`config.mk`:
```
export PLATFORM = ihp-sg13g2
export DESIGN_NAME = pipe_hazard_ctrl_flat
export DESIGN_NICKNAME = d
export VERILOG_FILES = /design/src/rtl/pipe_hazard_ctrl_pkg.sv /design/src/rtl/pipe_hazard_ctrl_if.sv /design/src/rtl/pipe_hazard_ctrl_sram_handshake_fsm.sv /design/src/rtl/pipe_hazard_ctrl.sv /design/src/flat_wrapper.sv
export SDC_FILE = /design/constraint.sdc
export NUM_CORES = 1
export LEC_CHECK = 0
export ABC_AREA = 1
export BUFFER_PORTS_ARGS = -buffer_cell sg13g2_buf_1
export CELL_PAD_IN_SITES_DETAIL_PLACEMENT = 1
export CELL_PAD_IN_SITES_GLOBAL_PLACEMENT = 1
export CORE_UTILIZATION = 35
export DETAILED_ROUTE_END_ITERATION = 6
export GPL_TIMING_DRIVEN = 0
export PLACE_DENSITY = 0.68
export REMOVE_ABC_BUFFERS = 1
export SYNTH_ARGS = -nofsm -noshare
export SYNTH_HDL_FRONTEND = slang
export SYNTH_SLANG_ARGS = --single-unit
```
`constraint.sdc`:
```
create_clock -name clk -period 1.96 [get_ports clk]
set_clock_uncertainty 0.2 [all_clocks]
set_input_delay 0.392 -clock clk [delete_from_list [all_inputs] [get_ports clk]]
set_output_delay 0.392 -clock clk [all_outputs]
set_load 0.1 [all_outputs]
```
`src/rtl/pipe_hazard_ctrl_pkg.sv`:
```
// Shared types and constants for the pipeline hazard controller.
// Holds the SRAM handshake states and forward-select encodings.
package pipe_hazard_ctrl_pkg;

    localparam int REG_W = 4;

    typedef enum logic [1:0] {
        IDLE = 2'd0,
        WAIT = 2'd1,
        DONE = 2'd2
    } sram_st_e;

    localparam logic [1:0] FWD_REG = 2'd0;
    localparam logic [1:0] FWD_EXE = 2'd1;
    localparam logic [1:0] FWD_WB  = 2'd2;

endpackage

```
`src/rtl/pipe_hazard_ctrl_if.sv`:
```
// Control bundle between the pipeline and the hazard controller.
// master = pipeline side, slave = hazard controller.
interface pipe_hazard_ctrl_if #(
    parameter int CNT_W = 32
);
    import pipe_hazard_ctrl_pkg::*;

    logic [REG_W-1:0] id_Rn;
    logic [REG_W-1:0] id_Rm;
    logic             id_two_src;
    logic             id_use_Rn;
    logic [REG_W-1:0] exe_Dest;
    logic             exe_WB_EN;
    logic             exe_MEM_R_EN;
    logic [REG_W-1:0] mem_Dest;
    logic             mem_WB_EN;
    logic             exe_B;
    logic             mem_R_EN;
    logic             mem_W_EN;
    logic             sram_ready;
    logic             sram_req;
    logic             hazard_freeze;
    logic             mem_freeze;
    logic             flush;
    logic [1:0]       sel_src1;
    logic [1:0]       sel_src2;
    logic             mem_timeout;
    logic [CNT_W-1:0] stall_cnt;

    modport master (
        output id_Rn, id_Rm, id_two_src, id_use_Rn,
        output exe_Dest, exe_WB_EN, exe_MEM_R_EN,
        output mem_Dest, mem_WB_EN, exe_B,
        output mem_R_EN, mem_W_EN, sram_ready,
        input  sram_req, hazard_freeze, mem_freeze, flush,
        input  sel_src1, sel_src2, mem_timeout, stall_cnt
    );

    modport slave (
        input  id_Rn, id_Rm, id_two_src, id_use_Rn,
        input  exe_Dest, exe_WB_EN, exe_MEM_R_EN,
        input  mem_Dest, mem_WB_EN, exe_B,
        input  mem_R_EN, mem_W_EN, sram_ready,
        output sram_req, hazard_freeze, mem_freeze, flush,
        output sel_src1, sel_src2, mem_timeout, stall_cnt
    );

endinterface

```
`src/rtl/pipe_hazard_ctrl_sram_handshake_fsm.sv`:
```
// SRAM req/ready handshake: holds the pipeline while an access is pending.
// Flags a sticky timeout if ready does not arrive in MEM_TIMEOUT wait cycles.
module sram_handshake_fsm
    import pipe_hazard_ctrl_pkg::*;
#(
    parameter int MEM_TIMEOUT = 16
) (
    input  logic i_clk,
    input  logic i_rst,
    input  logic i_req,
    input  logic i_ready,
    output logic o_sram_req,
    output logic o_mem_freeze,
    output logic o_timeout
);

    localparam int CW = $clog2(MEM_TIMEOUT) + 1;
    localparam logic [CW-1:0] CMAX = CW'(MEM_TIMEOUT - 1);

    sram_st_e      r_state;
    logic [CW-1:0] r_cnt;
    logic          r_req;
    logic          r_to;

    // Freeze starts in the request cycle itself, before WAIT is entered.
    assign o_mem_freeze = (r_state == WAIT) | ((r_state == IDLE) & i_req);
    assign o_sram_req   = r_req;
    assign o_timeout    = r_to;

    // State, wait counter, request strobe and sticky timeout.
    always_ff @(posedge i_clk or posedge i_rst) begin
        if (i_rst) begin
            r_state <= IDLE;
            r_cnt   <= '0;
            r_req   <= 1'b0;
            r_to    <= 1'b0;
        end else begin
            unique case (r_state)
                IDLE: begin
                    if (i_req) begin
                        r_state <= WAIT;
                        r_req   <= 1'b1;
                        r_cnt   <= '0;
                    end
                end
                WAIT: begin
                    if (i_ready) begin
                        r_state <= DONE;
                        r_req   <= 1'b0;
                    end else if (r_cnt == CMAX) begin
                        r_to <= 1'b1;
                    end else begin
                        r_cnt <= r_cnt + 1'b1;
                    end
                end
                DONE: begin
                    r_state <= IDLE;
                    r_cnt   <= '0;
                    r_req   <= 1'b0;
                end
                default: begin
                    r_state <= IDLE;
                    r_req   <= 1'b0;
                end
            endcase
        end
    end

endmodule

```
`src/rtl/pipe_hazard_ctrl.sv`:
```
// Pipeline hazard controller: RAW stall, branch flush, SRAM freeze.
// Build option FORWARDING_EN: stall only on load-use and drive forward selects.
module pipe_hazard_ctrl
    import pipe_hazard_ctrl_pkg::*;
#(
    parameter int MEM_TIMEOUT = 16,
    parameter int CNT_W       = 32
) (
    input  logic               clk,
    input  logic               rst,
    pipe_hazard_ctrl_if.slave  bus
);

    logic             w_rn_hit_exe;
    logic             w_rm_hit_exe;
    logic             w_rn_hit_mem;
    logic             w_rm_hit_mem;
    logic             w_raw_stall;
    logic             w_mem_freeze;
    logic             w_flush;
    logic             w_hazard_freeze;
    logic [CNT_W-1:0] r_stall_cnt;

    assign w_rn_hit_exe = bus.id_use_Rn & bus.exe_WB_EN & (bus.id_Rn == bus.exe_Dest);
    assign w_rm_hit_exe = bus.id_two_src & bus.exe_WB_EN & (bus.id_Rm == bus.exe_Dest);
    assign w_rn_hit_mem = bus.id_use_Rn & bus.mem_WB_EN & (bus.id_Rn == bus.mem_Dest);
    assign w_rm_hit_mem = bus.id_two_src & bus.mem_WB_EN & (bus.id_Rm == bus.mem_Dest);

`ifdef FORWARDING_EN
    assign w_raw_stall = bus.exe_MEM_R_EN & (w_rn_hit_exe | w_rm_hit_exe);
    // Hit terms already include the read flags, so unread sources stay FWD_REG.
    assign bus.sel_src1 = w_rn_hit_exe ? FWD_EXE :
                          w_rn_hit_mem ? FWD_WB  : FWD_REG;
    assign bus.sel_src2 = w_rm_hit_exe ? FWD_EXE :
                          w_rm_hit_mem ? FWD_WB  : FWD_REG;
`else
    logic w_unused_ld;
    assign w_unused_ld = bus.exe_MEM_R_EN;
    assign w_raw_stall = w_rn_hit_exe | w_rm_hit_exe | w_rn_hit_mem | w_rm_hit_mem;
    assign bus.sel_src1 = FWD_REG;
    assign bus.sel_src2 = FWD_REG;
`endif

    sram_handshake_fsm #(
        .MEM_TIMEOUT (MEM_TIMEOUT)
    ) u_fsm (
        .i_clk        (clk),
        .i_rst        (rst),
        .i_req        (bus.mem_R_EN | bus.mem_W_EN),
        .i_ready      (bus.sram_ready),
        .o_sram_req   (bus.sram_req),
        .o_mem_freeze (w_mem_freeze),
        .o_timeout    (bus.mem_timeout)
    );

    // A frozen branch stays in EXE; its flush waits for the freeze to lift.
    assign w_flush         = bus.exe_B & ~w_mem_freeze;
    assign w_hazard_freeze = w_raw_stall & ~w_flush & ~w_mem_freeze;

    assign bus.mem_freeze    = w_mem_freeze;
    assign bus.flush         = w_flush;
    assign bus.hazard_freeze = w_hazard_freeze;
    assign bus.stall_cnt     = r_stall_cnt;

    // Count every cycle in which any part of the pipeline is held.
    always_ff @(posedge clk or posedge rst) begin
        if (rst) begin
            r_stall_cnt <= '0;
        end else if (w_hazard_freeze | w_mem_freeze) begin
            r_stall_cnt <= r_stall_cnt + 1'b1;
        end
    end

endmodule

```
`src/flat_wrapper.sv`:
```
// flat-port wrapper written by rule: the top's interface ports become plain ports
module pipe_hazard_ctrl_flat import pipe_hazard_ctrl_pkg::*;
#(
    parameter int MEM_TIMEOUT = 16,
    parameter int CNT_W       = 32
)
  (clk, rst, bus_id_Rn, bus_id_Rm, bus_id_two_src, bus_id_use_Rn, bus_exe_Dest, bus_exe_WB_EN, bus_exe_MEM_R_EN, bus_mem_Dest, bus_mem_WB_EN, bus_exe_B, bus_mem_R_EN, bus_mem_W_EN, bus_sram_ready, bus_sram_req, bus_hazard_freeze, bus_mem_freeze, bus_flush, bus_sel_src1, bus_sel_src2, bus_mem_timeout, bus_stall_cnt);
  pipe_hazard_ctrl_if #(.CNT_W(CNT_W)) bus_i ();
  input  logic clk;
  input  logic rst;
  input wire logic [$bits(bus_i.id_Rn)-1:0] bus_id_Rn;
  input wire logic [$bits(bus_i.id_Rm)-1:0] bus_id_Rm;
  input wire logic [$bits(bus_i.id_two_src)-1:0] bus_id_two_src;
  input wire logic [$bits(bus_i.id_use_Rn)-1:0] bus_id_use_Rn;
  input wire logic [$bits(bus_i.exe_Dest)-1:0] bus_exe_Dest;
  input wire logic [$bits(bus_i.exe_WB_EN)-1:0] bus_exe_WB_EN;
  input wire logic [$bits(bus_i.exe_MEM_R_EN)-1:0] bus_exe_MEM_R_EN;
  input wire logic [$bits(bus_i.mem_Dest)-1:0] bus_mem_Dest;
  input wire logic [$bits(bus_i.mem_WB_EN)-1:0] bus_mem_WB_EN;
  input wire logic [$bits(bus_i.exe_B)-1:0] bus_exe_B;
  input wire logic [$bits(bus_i.mem_R_EN)-1:0] bus_mem_R_EN;
  input wire logic [$bits(bus_i.mem_W_EN)-1:0] bus_mem_W_EN;
  input wire logic [$bits(bus_i.sram_ready)-1:0] bus_sram_ready;
  output wire logic [$bits(bus_i.sram_req)-1:0] bus_sram_req;
  output wire logic [$bits(bus_i.hazard_freeze)-1:0] bus_hazard_freeze;
  output wire logic [$bits(bus_i.mem_freeze)-1:0] bus_mem_freeze;
  output wire logic [$bits(bus_i.flush)-1:0] bus_flush;
  output wire logic [$bits(bus_i.sel_src1)-1:0] bus_sel_src1;
  output wire logic [$bits(bus_i.sel_src2)-1:0] bus_sel_src2;
  output wire logic [$bits(bus_i.mem_timeout)-1:0] bus_mem_timeout;
  output wire logic [$bits(bus_i.stall_cnt)-1:0] bus_stall_cnt;
  assign bus_i.id_Rn = bus_id_Rn;
  assign bus_i.id_Rm = bus_id_Rm;
  assign bus_i.id_two_src = bus_id_two_src;
  assign bus_i.id_use_Rn = bus_id_use_Rn;
  assign bus_i.exe_Dest = bus_exe_Dest;
  assign bus_i.exe_WB_EN = bus_exe_WB_EN;
  assign bus_i.exe_MEM_R_EN = bus_exe_MEM_R_EN;
  assign bus_i.mem_Dest = bus_mem_Dest;
  assign bus_i.mem_WB_EN = bus_mem_WB_EN;
  assign bus_i.exe_B = bus_exe_B;
  assign bus_i.mem_R_EN = bus_mem_R_EN;
  assign bus_i.mem_W_EN = bus_mem_W_EN;
  assign bus_i.sram_ready = bus_sram_ready;
  assign bus_sram_req = bus_i.sram_req;
  assign bus_hazard_freeze = bus_i.hazard_freeze;
  assign bus_mem_freeze = bus_i.mem_freeze;
  assign bus_flush = bus_i.flush;
  assign bus_sel_src1 = bus_i.sel_src1;
  assign bus_sel_src2 = bus_i.sel_src2;
  assign bus_mem_timeout = bus_i.mem_timeout;
  assign bus_stall_cnt = bus_i.stall_cnt;
  pipe_hazard_ctrl #(.MEM_TIMEOUT(MEM_TIMEOUT), .CNT_W(CNT_W)) u_core (.clk(clk), .rst(rst), .bus(bus_i));
endmodule
```
Word level (Yosys, flattened, before mapping)
Index checks and enable logic that the tools add are counted.
{"block": "classes", "eq_ne": 11, "n_addsub": 2, "muxes": 10, "n_reduce_logical": 5, "bitwise_logic": 21}
{"operator": "32-bit by 1-bit adder with 32-bit output (second input constant)", "count": 1}
{"operator": "4-bit == test", "count": 4}
{"operator": "5-bit two-way mux", "count": 3}
{"operator": "5-bit case mux with 3 select lines", "count": 1}
{"operator": "1-bit bitwise AND", "count": 12}
{"operator": "2-bit != test (second input constant)", "count": 4}
{"operator": "1-bit bitwise OR", "count": 6}
{"operator": "5-bit by 1-bit adder with 5-bit output (second input constant)", "count": 1}
{"operator": "5-bit by 4-bit == test with 1-bit output (second input constant)", "count": 1}
{"operator": "2-bit two-way mux", "count": 2}
{"operator": "2-bit case mux with 2 select lines", "count": 1}
{"operator": "4-bit AND reduction", "count": 1}
{"operator": "1-bit inverter", "count": 3}
{"operator": "3-bit AND reduction", "count": 1}
{"operator": "3-bit nonzero test", "count": 1}
{"operator": "2-bit by 1-bit == test with 1-bit output (second input constant)", "count": 1}
{"operator": "2-bit == test (second input constant)", "count": 1}
{"operator": "2-bit zero test", "count": 1}
{"operator": "1-bit two-way mux", "count": 2}
{"operator": "1-bit case mux with 2 select lines", "count": 1}
{"operator": "2-bit AND reduction", "count": 1}
{"block": "word_totals", "elab_cells": 54, "out_inout_bits": 41, "register_bits": 41, "inputBits": 27}

Logic depth before layout (Yosys ltp)
Gate-level depths: netlist of the first run.
{"block": "logic_depth", "depth_word": 9, "ltp_mapped": 14, "ltp_nobuf": 13}

Modules after synthesis
A second synthesis of the first run with hierarchy kept.
{"block": "unflattened", "cells_unflattened": 251, "area_unflattened_um2": 3871.9}
{"module": "pipe_hazard_ctrl", "cells_each": 196, "area_each_um2": 3106.2, "seq_area_each_um2": 1567.6, "instances": 1}
{"module": "sram_handshake_fsm", "cells_each": 55, "area_each_um2": 765.7, "seq_area_each_um2": 391.9, "instances": 1}

Worst setup path before layout of the first run
Ideal clock, no wire load.
{"block": "synth_timing", "path_type": "reg2out", "start": "register u_core.u_fsm.r_state[0]", "end": "output bus_flush", "required_ps": 1368, "setup_slack_ps": -406, "path_stages_with_launch": 5, "path_buffers": 0, "arrival_time_ps": 1774, "path_cell_list": "dfrbpq_1 -> or3_1 -> nand2_1 -> inv_1 -> nor2_1"}
{"block": "synth_via", "elab_chain_cells": 5, "elab_cells_between_ends": 6, "classes_between": "eq/ne (1); bitwise (4); reduce/logical (1)"}
{"element": "start, declared", "line_no": "pipe_hazard_ctrl_sram_handshake_fsm.sv:20", "text": "sram_st_e r_state;"}
{"element": "start signal, assigned", "line_no": "pipe_hazard_ctrl_sram_handshake_fsm.sv:33", "text": "r_state <= IDLE;"}
{"element": "start signal, assigned", "line_no": "pipe_hazard_ctrl_sram_handshake_fsm.sv:41", "text": "r_state <= WAIT;"}
{"element": "start signal, assigned", "line_no": "pipe_hazard_ctrl_sram_handshake_fsm.sv:48", "text": "r_state <= DONE;"}
{"element": "2-bit zero test", "line_no": "pipe_hazard_ctrl_sram_handshake_fsm.sv:26", "text": "assign o_mem_freeze = (r_state == WAIT) | ((r_state == IDLE) & i_req);"}
{"element": "1-bit bitwise AND", "line_no": "pipe_hazard_ctrl_sram_handshake_fsm.sv:26"}
{"element": "1-bit bitwise OR (*)", "line_no": "pipe_hazard_ctrl_sram_handshake_fsm.sv:26"}
{"element": "named net bus_mem_freeze", "line_no": "flat_wrapper.sv:26", "text": "output wire logic [$bits(bus_i.mem_freeze)-1:0] bus_mem_freeze;"}
{"element": "1-bit inverter (*)", "line_no": "pipe_hazard_ctrl.sv:57", "text": "assign w_flush = bus.exe_B & ~w_mem_freeze;"}
{"element": "1-bit bitwise AND (*)", "line_no": "pipe_hazard_ctrl.sv:57"}
{"element": "end, declared", "line_no": "flat_wrapper.sv:27", "text": "output wire logic [$bits(bus_i.flush)-1:0] bus_flush;"}
The timed path passes the listed nets; every way through them passes the cells marked *.

Worst setup path in the final report of the first run
{"block": "layout_timing", "start": "register u_core.u_fsm.r_state[0]", "end": "output bus_flush"}
{"block": "layout_via", "elab_chain_cells": 5, "elab_cells_between_ends": 6, "classes_between": "eq/ne (1); bitwise (4); reduce/logical (1)"}
{"element": "2-bit zero test", "line_no": "pipe_hazard_ctrl_sram_handshake_fsm.sv:26"}
{"element": "1-bit bitwise AND", "line_no": "pipe_hazard_ctrl_sram_handshake_fsm.sv:26"}
{"element": "1-bit bitwise OR (*)", "line_no": "pipe_hazard_ctrl_sram_handshake_fsm.sv:26"}
{"element": "1-bit inverter (*)", "line_no": "pipe_hazard_ctrl.sv:57"}
{"element": "1-bit bitwise AND (*)", "line_no": "pipe_hazard_ctrl.sv:57"}
Every way passes the cells marked *; elsewhere a longest branch is shown, timed or not.

==> results.sh, run 1 <==
export IMPL_nets=383
export IMPL_post_route_util_pct=41.7
export IMPL_worstPathArrival_ns=1.23
export IMPL_vias=1880
export IMPL_critPathKind="flip-flop to primary output"
export IMPL_insertion_delay_ns=0.23
export IMPL_drt_first_pass_iters=4
export IMPL_wl_metal2_um=4540
export IMPL_grt_pass1_wl_um=13000
export IMPL_synth_warnings=1
export IMPL_antenna_found_initial=0
export IMPL_area_growth_pct=16.2
export IMPL_worstPathMaxFanout=5
export IMPL_cts_tree="built"
export IMPL_multi_input_area_um2=1900
export IMPL_syn_avg_cell_area_um2=14.8
export IMPL_combPwrFrac_pct=34.8
export IMPL_setup_worst_path_end_class="primary output"
export IMPL_metal3_wirelength_um=3610
export IMPL_slew_headroom_pct=82.5
export IMPL_synth_simple_gate_area_share_pct=28.9
export IMPL_dpl_cell_count=345
export IMPL_grt_pass1_vias=2071
export IMPL_fin_crit_sh_pct=92.9
export IMPL_finalSetupViolations=0
export IMPL_switching_share_pct=37.8
export IMPL_grt_max_degree=9
export IMPL_die_w_um=143
export IMPL_synth_area_um2=4080
export IMPL_p_switching_mw=1.04
export IMPL_grt_usage_pct=5.73
export IMPL_port_buffers=62
export IMPL_row_count=28
export IMPL_hold_path_class="flip-flop to flip-flop"
export IMPL_tightest_slew_ns=0.438
export IMPL_final_instance_count_excl_fill=354
export IMPL_synth_comb_area_leader="simple AND/OR/NAND/NOR gates"
export IMPL_hold_violations=0
export IMPL_vdd_drop_max_uv=5710
export IMPL_drive_gt1_share_pct=6.21
export IMPL_cts_buffers=9
export IMPL_wl_metal4_um=25
export IMPL_p_int_mw=1.70
export IMPL_die_h_um=143
export IMPL_core_area_um2=11400
export IMPL_die_area_um2=20500
export IMPL_seq_power_share_pct=52.6
export IMPL_synth_cell_type_count=28
export IMPL_powerDensity_nw_per_um2=578
export IMPL_dp_hpwl_um=6730
export IMPL_p_clk_share_pct=12.6
export IMPL_regArea_um2=1960
export IMPL_fmax_mhz=549
export IMPL_p_leak_nw=398
export IMPL_via_per_inst=5.31
export IMPL_h_tree_depth=3
export IMPL_synth_compound_area_share_pct=5.29
export IMPL_grt_use_metal3_pct=9.50
export IMPL_finalMaxSlewViolations=0
export IMPL_initial_utilization_pct=35.9
export IMPL_status="finished clean"
export IMPL_taps=0
export IMPL_clockRootBuffer="buf_4"
export IMPL_grt_busiest_layer="Metal2"
export IMPL_drtIter0Drc=82
export IMPL_path_clk_slew_ns=0.04
export IMPL_grt_overflow_total=0
export IMPL_drt_total_wl_um=8180
export IMPL_yosysSeqAreaShare_pct=48.0
export IMPL_synth_seq_cells=40
export IMPL_final_antenna_net_count=0
export IMPL_post_cts_setup_buffers=0
export IMPL_clock_path_buffers=2
export IMPL_nFillCells=837
export IMPL_min_period_ns=1.82
export IMPL_required_ns=1.37
export IMPL_drv_fanout=0
export IMPL_synth_area_mux_share_pct=0.444
export IMPL_cts_sinks=40
export IMPL_grtUsagemetal4_pct=0
export IMPL_synth_flop_cell="dfrbpq_1"
export IMPL_gp_congestion=0.537
export IMPL_worst_setup_path_start_kind="flip-flop"
export IMPL_syn_inst=276
export IMPL_insertedDiodeCount=0
export IMPL_maxCapViolCount=0
export IMPL_wl_per_cell_um=23.1
export IMPL_grtUsagemetal2_pct=13.9
export IMPL_ioPinCount=68
export IMPL_synth_xor_area_share_pct=11.7
export IMPL_drc_errors=0
export IMPL_rsz0062_at_grt="false"
## sequential cells by signal, summed over array words and instances, names as in the netlist
name,flops
u_core.u_fsm.o_timeout,1
u_core.u_fsm.r_cnt,5
u_core.bus.stall_cnt,32
u_core.u_fsm.r_state,2
## cells in the final DEF (no fill, tap or decap)
cell type,synthesis,layout
buf_1,5,69
nand2_1,53,52
dfrbpq_1,40,40
inv_1,29,29
nor2_1,27,26
xnor2_1,23,23
nand3_1,18,18
o21ai_1,11,11
buf_4,1,11
a21oi_1,10,10
xor2_1,10,10
nand2b_1,9,9
nor2b_1,8,8
nor3_1,8,8
nand4_1,7,7
nand2_2,3,4
tielo,1,4
or3_1,2,2
and3_1,2,2
nor2_2,1,2
a22oi_1,1,1
inv_2,1,1
mux2_1,1,1
and2_1,1,1
nor3_2,1,1
nand3b_1,1,1
a21oi_2,1,1
buf_2,1,1
buf_8,0,1
## area by class of cell
| cell class | count | share of cell area, % |
|---|---|---|
| sequential | 40 | 41.3 |
| multi-input combinational | 198 | 40.0 |
| timing repair buffer | 73 | 11.9 |
| inverter | 30 | 3.48 |
| clock buffer | 9 | 2.75 |
| tie | 4 | 0.612 |
## worst paths after layout
| path | startpoint | to | slack (ns) | cells after the start |
|---|---|---|---|---|
| max in group asynchronous | rst | u_core.bus.stall_cnt[12] | 0.64 | 5 |
| min in group asynchronous | rst | u_core.bus.stall_cnt[29] | 0.34 | 3 |
| max | u_core.u_fsm.r_state[0] | bus_flush | 0.14 | 5 |
| max reg2reg | u_core.bus.stall_cnt[0] | u_core.bus.stall_cnt[30] | 0.20 | 10 |
| min reg2reg | u_core.u_fsm.r_cnt[4] | u_core.u_fsm.r_cnt[4] | 0.08 | 1 |
| min | u_core.u_fsm.r_cnt[4] | u_core.u_fsm.r_cnt[4] | 0.08 | 1 |
## cells by family (layout without fill, tap and decap cells)
family,count (synthesis),after routing
compound gates,23,23
flops,40,40
mux,1,1
other cells,1,4
buf+inv,37,112
xor+xnor,33,33
simple gates,141,141
## worst max-delay path: stages, from the launching register on
cell and delay [ns]:
dfrbpq_1 0.21, or3_1 0.17, nand2_1 0.12, inv_1 0.09, nor2_1 0.06, buf_1 0.35
## synthesized netlist by cell type, types with 2 or more instances
| cell type | number | area share (%) |
|---|---|---|
| nand2_2 | 3 | 0.80 |
| nand3_1 | 18 | 4.0 |
| nor3_1 | 8 | 1.8 |
| nor2b_1 | 8 | 1.8 |
| xnor2_1 | 23 | 8.2 |
| dfrbpq_1 | 40 | 48 |
| and3_1 | 2 | 0.62 |
| nand2_1 | 53 | 9.4 |
| buf_1 | 5 | 0.89 |
| nand2b_1 | 9 | 2.0 |
| nand4_1 | 7 | 1.9 |
| or3_1 | 2 | 0.62 |
| o21ai_1 | 11 | 2.4 |
| nor2_1 | 27 | 4.8 |
| inv_1 | 29 | 3.9 |
| a21oi_1 | 10 | 2.2 |
| xor2_1 | 10 | 3.6 |
## per-layer routing
layer	share of wire (%)	vias to the layer above
Metal5	0	-
Metal2	56	809
Metal1	-	1065
Metal4	0.31	0
Metal3	44	6
## metrics by stage
stage | setup slack (ns) | hold WS [ns] | TNS [ns] | instance area, um2 | power [mW]
floorplan | -0.406 | 0.0577 | -0.793 | 4050 | 2.20
global placement | -0.191 | 0.0674 | -1.28 | 4500 | 2.37
detailed placement | -0.366 | 0.0678 | -2.52 | 4580 | 2.41
CTS | 0.000228 | 0.0811 | 0 | 4710 | 2.77
global route | 0.00853 | 0.0915 | 0 | 4750 | 2.89
finish | 0.139 | 0.0787 | 0 | 4750 | 2.74
## power groups by stage
stage	sequential [mW]	clock (mW)	combinational, mW
floorplan	1.86	0	0.339
global placement	1.45	0	0.918
detailed placement	1.46	0	0.956
CTS	1.45	0.360	0.962
global route	1.46	0.395	1.03
finish	1.44	0.346	0.954
## timing repair
item                                    CTS  global route
endpoints found under the setup margin    7             7
hold buffers                              0             0
resized for setup                         4             6
(Power assumes the default switching activity.)
==> run 2: changes to the inputs <==
- CORE_MARGIN: unset -> 25
- PLACE_DENSITY: 0.68 -> 0.69
- SYNTH_HIERARCHICAL: unset -> 1
==> results.sh, run 2 <==
export IMPL_row_count=27
export IMPL_cts_sinks=40
export IMPL_clockRootBuffer="buf_4"
export IMPL_finalSetupViolations=0
export IMPL_ff2ff_path_depth=10
export IMPL_drt_first_pass_iters=4
export IMPL_drt_total_wl_um=8170
export IMPL_drtIter0Drc=65
export IMPL_final_common_cell="buf_1"
export IMPL_fmax_mhz=549
export IMPL_synth_top_area_cell="dfrbpq_1"
export IMPL_antenna_found_initial=0
export IMPL_hold_end="u_core/u_fsm/o_timeout"
export IMPL_synth_seq_cells=40
export IMPL_worstPathArrival_ns=1.23
export IMPL_min_period_ns=1.82
export IMPL_rsz0062_at_grt="false"
export IMPL_area_growth_pct=16.7
export IMPL_crit_path_max_incr_delay_ns=0.18
export IMPL_timing_rr_start="u_core/u_fsm/r_state[0]"
export IMPL_path_clk_slew_ns=0.04
export IMPL_vdd_drop_max_uv=6540
export IMPL_fin_crit_sh_pct=92.9
export IMPL_insertedDiodeCount=0
export IMPL_required_ns=1.37
export IMPL_grt_pass1_vias=1930
export IMPL_synth_flop_cell="dfrbpq_1"
export IMPL_synth_top_area_share_pct=50.6
export IMPL_nets=357
export IMPL_synth_area_um2=3870
export IMPL_worstPathMaxFanout=3
export IMPL_min_from="u_core/u_fsm/o_timeout"
export IMPL_synth_cell_type_count=26
export IMPL_critPathKind="input port to primary output"
export IMPL_synth_most_common_cell="dfrbpq_1"
export IMPL_port_buffers=62
export IMPL_die_w_um=155
export IMPL_wl_metal2_um=4750
export IMPL_drv_fanout=0
export IMPL_insertion_delay_ns=0.22
export IMPL_post_route_util_pct=42.3
export IMPL_grt_max_degree=9
export IMPL_maxCapViolCount=0
export IMPL_synth_area_leaders="dfrbpq_1 (51%), nand2_1 (7.3%), xnor2_1 (6.7%)"
export IMPL_cts_tree="built"
export IMPL_ys_top_cells_by_count="dfrbpq_1 (40), nand2_1 (39), nor2_1 (29)"
export IMPL_r2r_end="u_core/bus.stall_cnt[28]"
export IMPL_grt_pass1_wl_um=13000
export IMPL_die_h_um=155
export IMPL_slew_headroom_pct=82.2
export IMPL_grt_usage_pct=4.95
export IMPL_syn_inst=251
export IMPL_tns_ns=0
export IMPL_powerDensity_nw_per_um2=502
export IMPL_final_instance_count_excl_fill=328
export IMPL_finalMaxSlewViolations=0
export IMPL_tightest_slew_ns=0.447
export IMPL_final_antenna_net_count=0
export IMPL_vias=1727
export IMPL_drc_errors=0
export IMPL_grt_overflow_total=0
export IMPL_hold_violations=0
export IMPL_yosysSeqAreaShare_pct=50.6
export IMPL_via_per_inst=5.27
export IMPL_wl_metal4_um=11
export IMPL_clock_path_buffers=2
export IMPL_worstPathCellList="buf_1 > inv_4 > nor2_2 > nor2b_1 > nand2_1 > nor2_2 > nand2_2 > nand2_2 > nand2_2 > nand2_2 > nand2_2 > nor2_1 > buf_4"
export IMPL_wl_per_cell_um=24.9
export IMPL_holdBufCountCts=0
export IMPL_hold_path_class="flip-flop to flip-flop"
export IMPL_cp_slowest_cell="buf_4"
export IMPL_reg2reg_slack_ns=0.30
export IMPL_drive_gt1_share_pct=11.0
export IMPL_layout_setup_ws_ns=0.139
export IMPL_largest_register_ffs=32
export IMPL_gp_congestion=0.496
export IMPL_syn_avg_cell_area_um2=15.4
export IMPL_h_tree_depth=3
export IMPL_p_leak_nw=368
export IMPL_taps=0
export IMPL_die_area_um2=24100
export IMPL_synth_warnings=5
export IMPL_setup_worst_path_end_class="primary output"
export IMPL_status="finished clean"
export IMPL_final_cell_mix="buf_1 (66), dfrbpq_1 (40), nand2_1 (38)"
export IMPL_dpl_cell_count=318
export IMPL_initial_utilization_pct=36.3
export IMPL_hold_depth=1
export IMPL_preCtsSetupSlack_ns=-0.236
export IMPL_path_common_cell="nand2_2"
export IMPL_cts_buffers=9
export IMPL_ioPinCount=68
export IMPL_dp_hpwl_um=6810
export IMPL_metal3_wirelength_um=3400
export IMPL_core_area_um2=10700
export IMPL_worst_setup_path_start_kind="input port"
run 2: changes by cell type after synthesis, moves of 4 or more:
cell      before  now
nand2_1       53   39
nand2b_1       9    3
nand2_2        3   11
xnor2_1       23   18
nor3_1         8    4
o21ai_1       11    1
run 2: metal layers:
metal / GRT usage, % / part of all wire [%] / vias to the layer above
Metal1: - / - / 974
Metal2: 13.0 / 58 / 747
Metal3: 7.45 / 42 / 6
Metal4: 0 / 0.13 / 0
Metal5: 0 / 0 / -
run 2: worst max-delay path by stage:
stage	start	endpoint	slack (ns)	depth (start not counted)
6_report	bus_id_Rn[0]	bus_hazard_freeze	0.14	13
5_1_grt	bus_id_Rn[2]	bus_hazard_freeze	0.01	11
4_1_cts	bus_id_Rn[0]	u_core/bus.stall_cnt[28]	0.006	17
3_5_place_dp	bus_id_Rn[0]	u_core/bus.stall_cnt[28]	-0.24	17
3_3_place_gp	bus_id_Rm[2]	u_core/bus.stall_cnt[28]	-0.02	15
2_1_floorplan	u_core/u_fsm/r_state[0]	bus_flush	-0.62	3
run 2: through the flow:
step,area [um2],hold slack [ns],total power [mW]
3_3_place_gp,4310,0.0724,1.93
5_1_grt,4520,0.108,2.37
3_5_place_dp,4360,0.0754,1.94
4_1_cts,4490,0.0900,2.29
6_report,4520,0.0838,2.27
2_1_floorplan,3860,0.0663,1.81
run 2: cells by family after synthesis:
logic type	after synthesis	share of synthesized area, %
AND/OR/NAND/NOR	133	29.5
flip-flops	40	50.6
buffers and inverters	34	5.34
XOR/XNOR	30	11.2
AO/OA/AOI/OAI	13	3.14
other	1	0.187
run 2: layout make-up:
cell class                 instances  area [um2]
clock buffer                       9         131
fill                             795        6160
inverter                          30         180
multi-input combinational        176        1700
sequential                        40        1960
tie                                4        29.0
timing repair buffer              69         517
run 2: critical path: cells and delay by family:
family,cells,cell delay (ns)
simple gates,10,0.53
buf+inv,3,0.30
run 2: power by group:
| group | total (mW) | internal [mW] | switching, mW |
|---|---|---|---|
| clock network | 0.342 | 0.168 | 0.173 |
| registers | 1.32 | 1.24 | 0.0773 |
| logic | 0.607 | 0.139 | 0.468 |
| total | 2.27 | 1.55 | 0.718 |
run 2: timing repair:
| action | 4_1_cts | 5_1_grt |
|---|---|---|
| pin swaps | 0 | 1 |
| resized for setup | 1 | 4 |
| setup endpoints to repair | 1 | 12 |
| setup buffers | 0 | 1 |
| cloned | 0 | 0 |
==> run 3: changes to the inputs <==
- BUFFER_PORTS_ARGS: -buffer_cell sg13g2_buf_1 -> unset
- DONT_BUFFER_PORTS: unset -> 1
- PLACE_DENSITY: 0.69 -> 0.59
- clock period: 1.96 -> 2.3 ns (I/O delays scaled with it)
==> results.sh, run 3 (synthesis gave the netlist of run 2 again) <==
export IMPL_status="finished clean"
export IMPL_grt_max_degree=9
export IMPL_drt_total_wl_um=7800
export IMPL_area_growth_pct=5.34
export IMPL_die_w_um=155
export IMPL_tns_ns=0
export IMPL_fin_hold_ws_ns=0.107
export IMPL_powerDensity_nw_per_um2=464
export IMPL_cts_tree="built"
export IMPL_insertedDiodeCount=0
export IMPL_dp_hpwl_um=6410
export IMPL_vdd_drop_max_uv=4160
export IMPL_largest_register_ffs=32
export IMPL_p_leak_nw=404
export IMPL_fin_crit_sh_pct=95.4
export IMPL_timing_rr_start="u_core/u_fsm/r_state[0]"
export IMPL_drive_gt1_share_pct=14.6
export IMPL_port_buffers=0
export IMPL_rsz0062_at_grt="false"
export IMPL_worst_setup_path_start_kind="flip-flop"
export IMPL_drc_errors=0
export IMPL_grt_pass1_wl_um=12100
export IMPL_cts_buffers=9
export IMPL_r2r_end="u_core/bus.stall_cnt[20]"
export IMPL_antenna_found_initial=0
export IMPL_h_tree_depth=3
export IMPL_worstPathCellList="nor2_1 > nor2_2 > nor2_2"
export IMPL_nets=296
export IMPL_grt_overflow_total=0
export IMPL_ff2ff_path_depth=11
export IMPL_row_count=27
export IMPL_path_common_cell="nor2_2"
export IMPL_final_cell_mix="nand2_1 (39), dfrbpq_1 (39), nor2_1 (26)"
export IMPL_cp_slowest_cell="nor2_2"
export IMPL_die_h_um=155
export IMPL_via_per_inst=5.74
export IMPL_crit_cells=3
export IMPL_cpLargestDelayFamily="simple AND/OR/NAND/NOR gates"
export IMPL_cts_sinks=40
export IMPL_crit_path_start="u_core/u_fsm/r_state[0]"
export IMPL_drt_first_pass_iters=4
export IMPL_grtUsagemetal2_pct=11.5
export IMPL_final_antenna_net_count=0
export IMPL_clock_path_buffers=2
export IMPL_slew_headroom_pct=78.1
export IMPL_core_area_um2=10700
export IMPL_critPathCapture="bus_hazard_freeze"
export IMPL_finalMaxSlewViolations=0
export IMPL_worstPathMaxFanout=6
export IMPL_critical_path_buf_inv_count=0
export IMPL_tightest_slew_ns=0.549
export IMPL_path_clk_slew_ns=0.04
export IMPL_drv_fanout=0
export IMPL_insertion_delay_ns=0.22
export IMPL_clockRootBuffer="buf_4"
export IMPL_grtUsagemetal4_pct=0
export IMPL_reg2reg_slack_ns=0.20
export IMPL_preCtsSetupSlack_ns=-0.632
export IMPL_hold_violations=0
export IMPL_fmax_mhz=456
export IMPL_gp_congestion=0.526
export IMPL_wl_per_cell_um=29.2
export IMPL_crit_path_max_incr_delay_ns=0.44
export IMPL_worstPathArrival_ns=1.53
export IMPL_total_power_mw=1.89
export IMPL_critPathKind="flip-flop to primary output"
export IMPL_hold_path_class="flip-flop to flip-flop"
export IMPL_setup_worst_path_end_class="primary output"
export IMPL_taps=0
export IMPL_required_ns=1.64
export IMPL_initial_utilization_pct=36.3
export IMPL_layout_setup_ws_ns=0.106
export IMPL_post_route_util_pct=38.2
export IMPL_min_from="u_core/u_fsm/r_cnt[2]"
export IMPL_grt_pass1_vias=1716
export IMPL_finalSetupViolations=0
export IMPL_min_period_ns=2.19
export IMPL_drtIter0Drc=87
export IMPL_maxCapViolCount=0
export IMPL_grt_use_metal3_pct=7.60
export IMPL_grt_busiest_layer="Metal2"
export IMPL_vias=1533
export IMPL_ioPinCount=68
export IMPL_grt_usage_pct=4.67
export IMPL_die_area_um2=24100
export IMPL_nFillCells=768
## run 3: layer usage
| metal | wire length (um) | share of wire, % | vias to the layer above |
|---|---|---|---|
| Metal3 | 3570 | 46 | 4 |
| Metal2 | 4220 | 54 | 677 |
| Metal5 | 6 | 0.077 | - |
| Metal4 | 3 | 0.038 | 2 |
| Metal1 | - | - | 850 |
## run 3: final cells by class
class | instances | area, um2 | area share [%]
flip-flops and latches | 40 | 1960 | 48.1
repair buffers | 8 | 67.1 | 1.65
multi-input cells | 176 | 1710 | 41.9
inverters | 30 | 181 | 4.45
tie cells | 4 | 29.0 | 0.712
clock buffers | 9 | 131 | 3.20
## run 3: worst min-delay path by stage
stage                         endpoint  slack [ns]  cells after the start
2_1_floorplan  u_core/u_fsm/r_state[1]        0.07                      1
3_3_place_gp   u_core/u_fsm/r_state[1]        0.09                      1
3_5_place_dp   u_core/u_fsm/r_state[1]        0.09                      1
4_1_cts          u_core/u_fsm/r_cnt[2]        0.11                      2
5_1_grt        u_core/u_fsm/r_state[1]        0.12                      2
6_report         u_core/u_fsm/r_cnt[2]        0.11                      2
## run 3: what timing repair did
item / 4_1_cts / 5_1_grt
setup buffers: 2 / 0
hold buffers: 0 / 0
gates resized for setup: 5 / 2
pin swaps: 2 / 1
hold endpoints to repair: 0 / 0
setup endpoints to repair: 35 / 4
## run 3: stage by stage
step	cell area, um2	cells
after global placement	3860	250
after floorplan	3860	250
after detailed placement	3910	256
after global routing	4080	267
final	4080	267
after CTS	4080	267
## run 3: worst min-delay path: cells and delay by family (launching register included)
kind | cells | cell delay (ns)
and+or+nand+nor | 2 | 0.08
DFF | 1 | 0.19
## run 3: report_power, final
| part | internal, mW | total (mW) | switching (mW) |
|---|---|---|---|
| combinational | 0.0939 | 0.222 | 0.128 |
| clock | 0.143 | 0.298 | 0.154 |
| sequential | 1.06 | 1.37 | 0.315 |
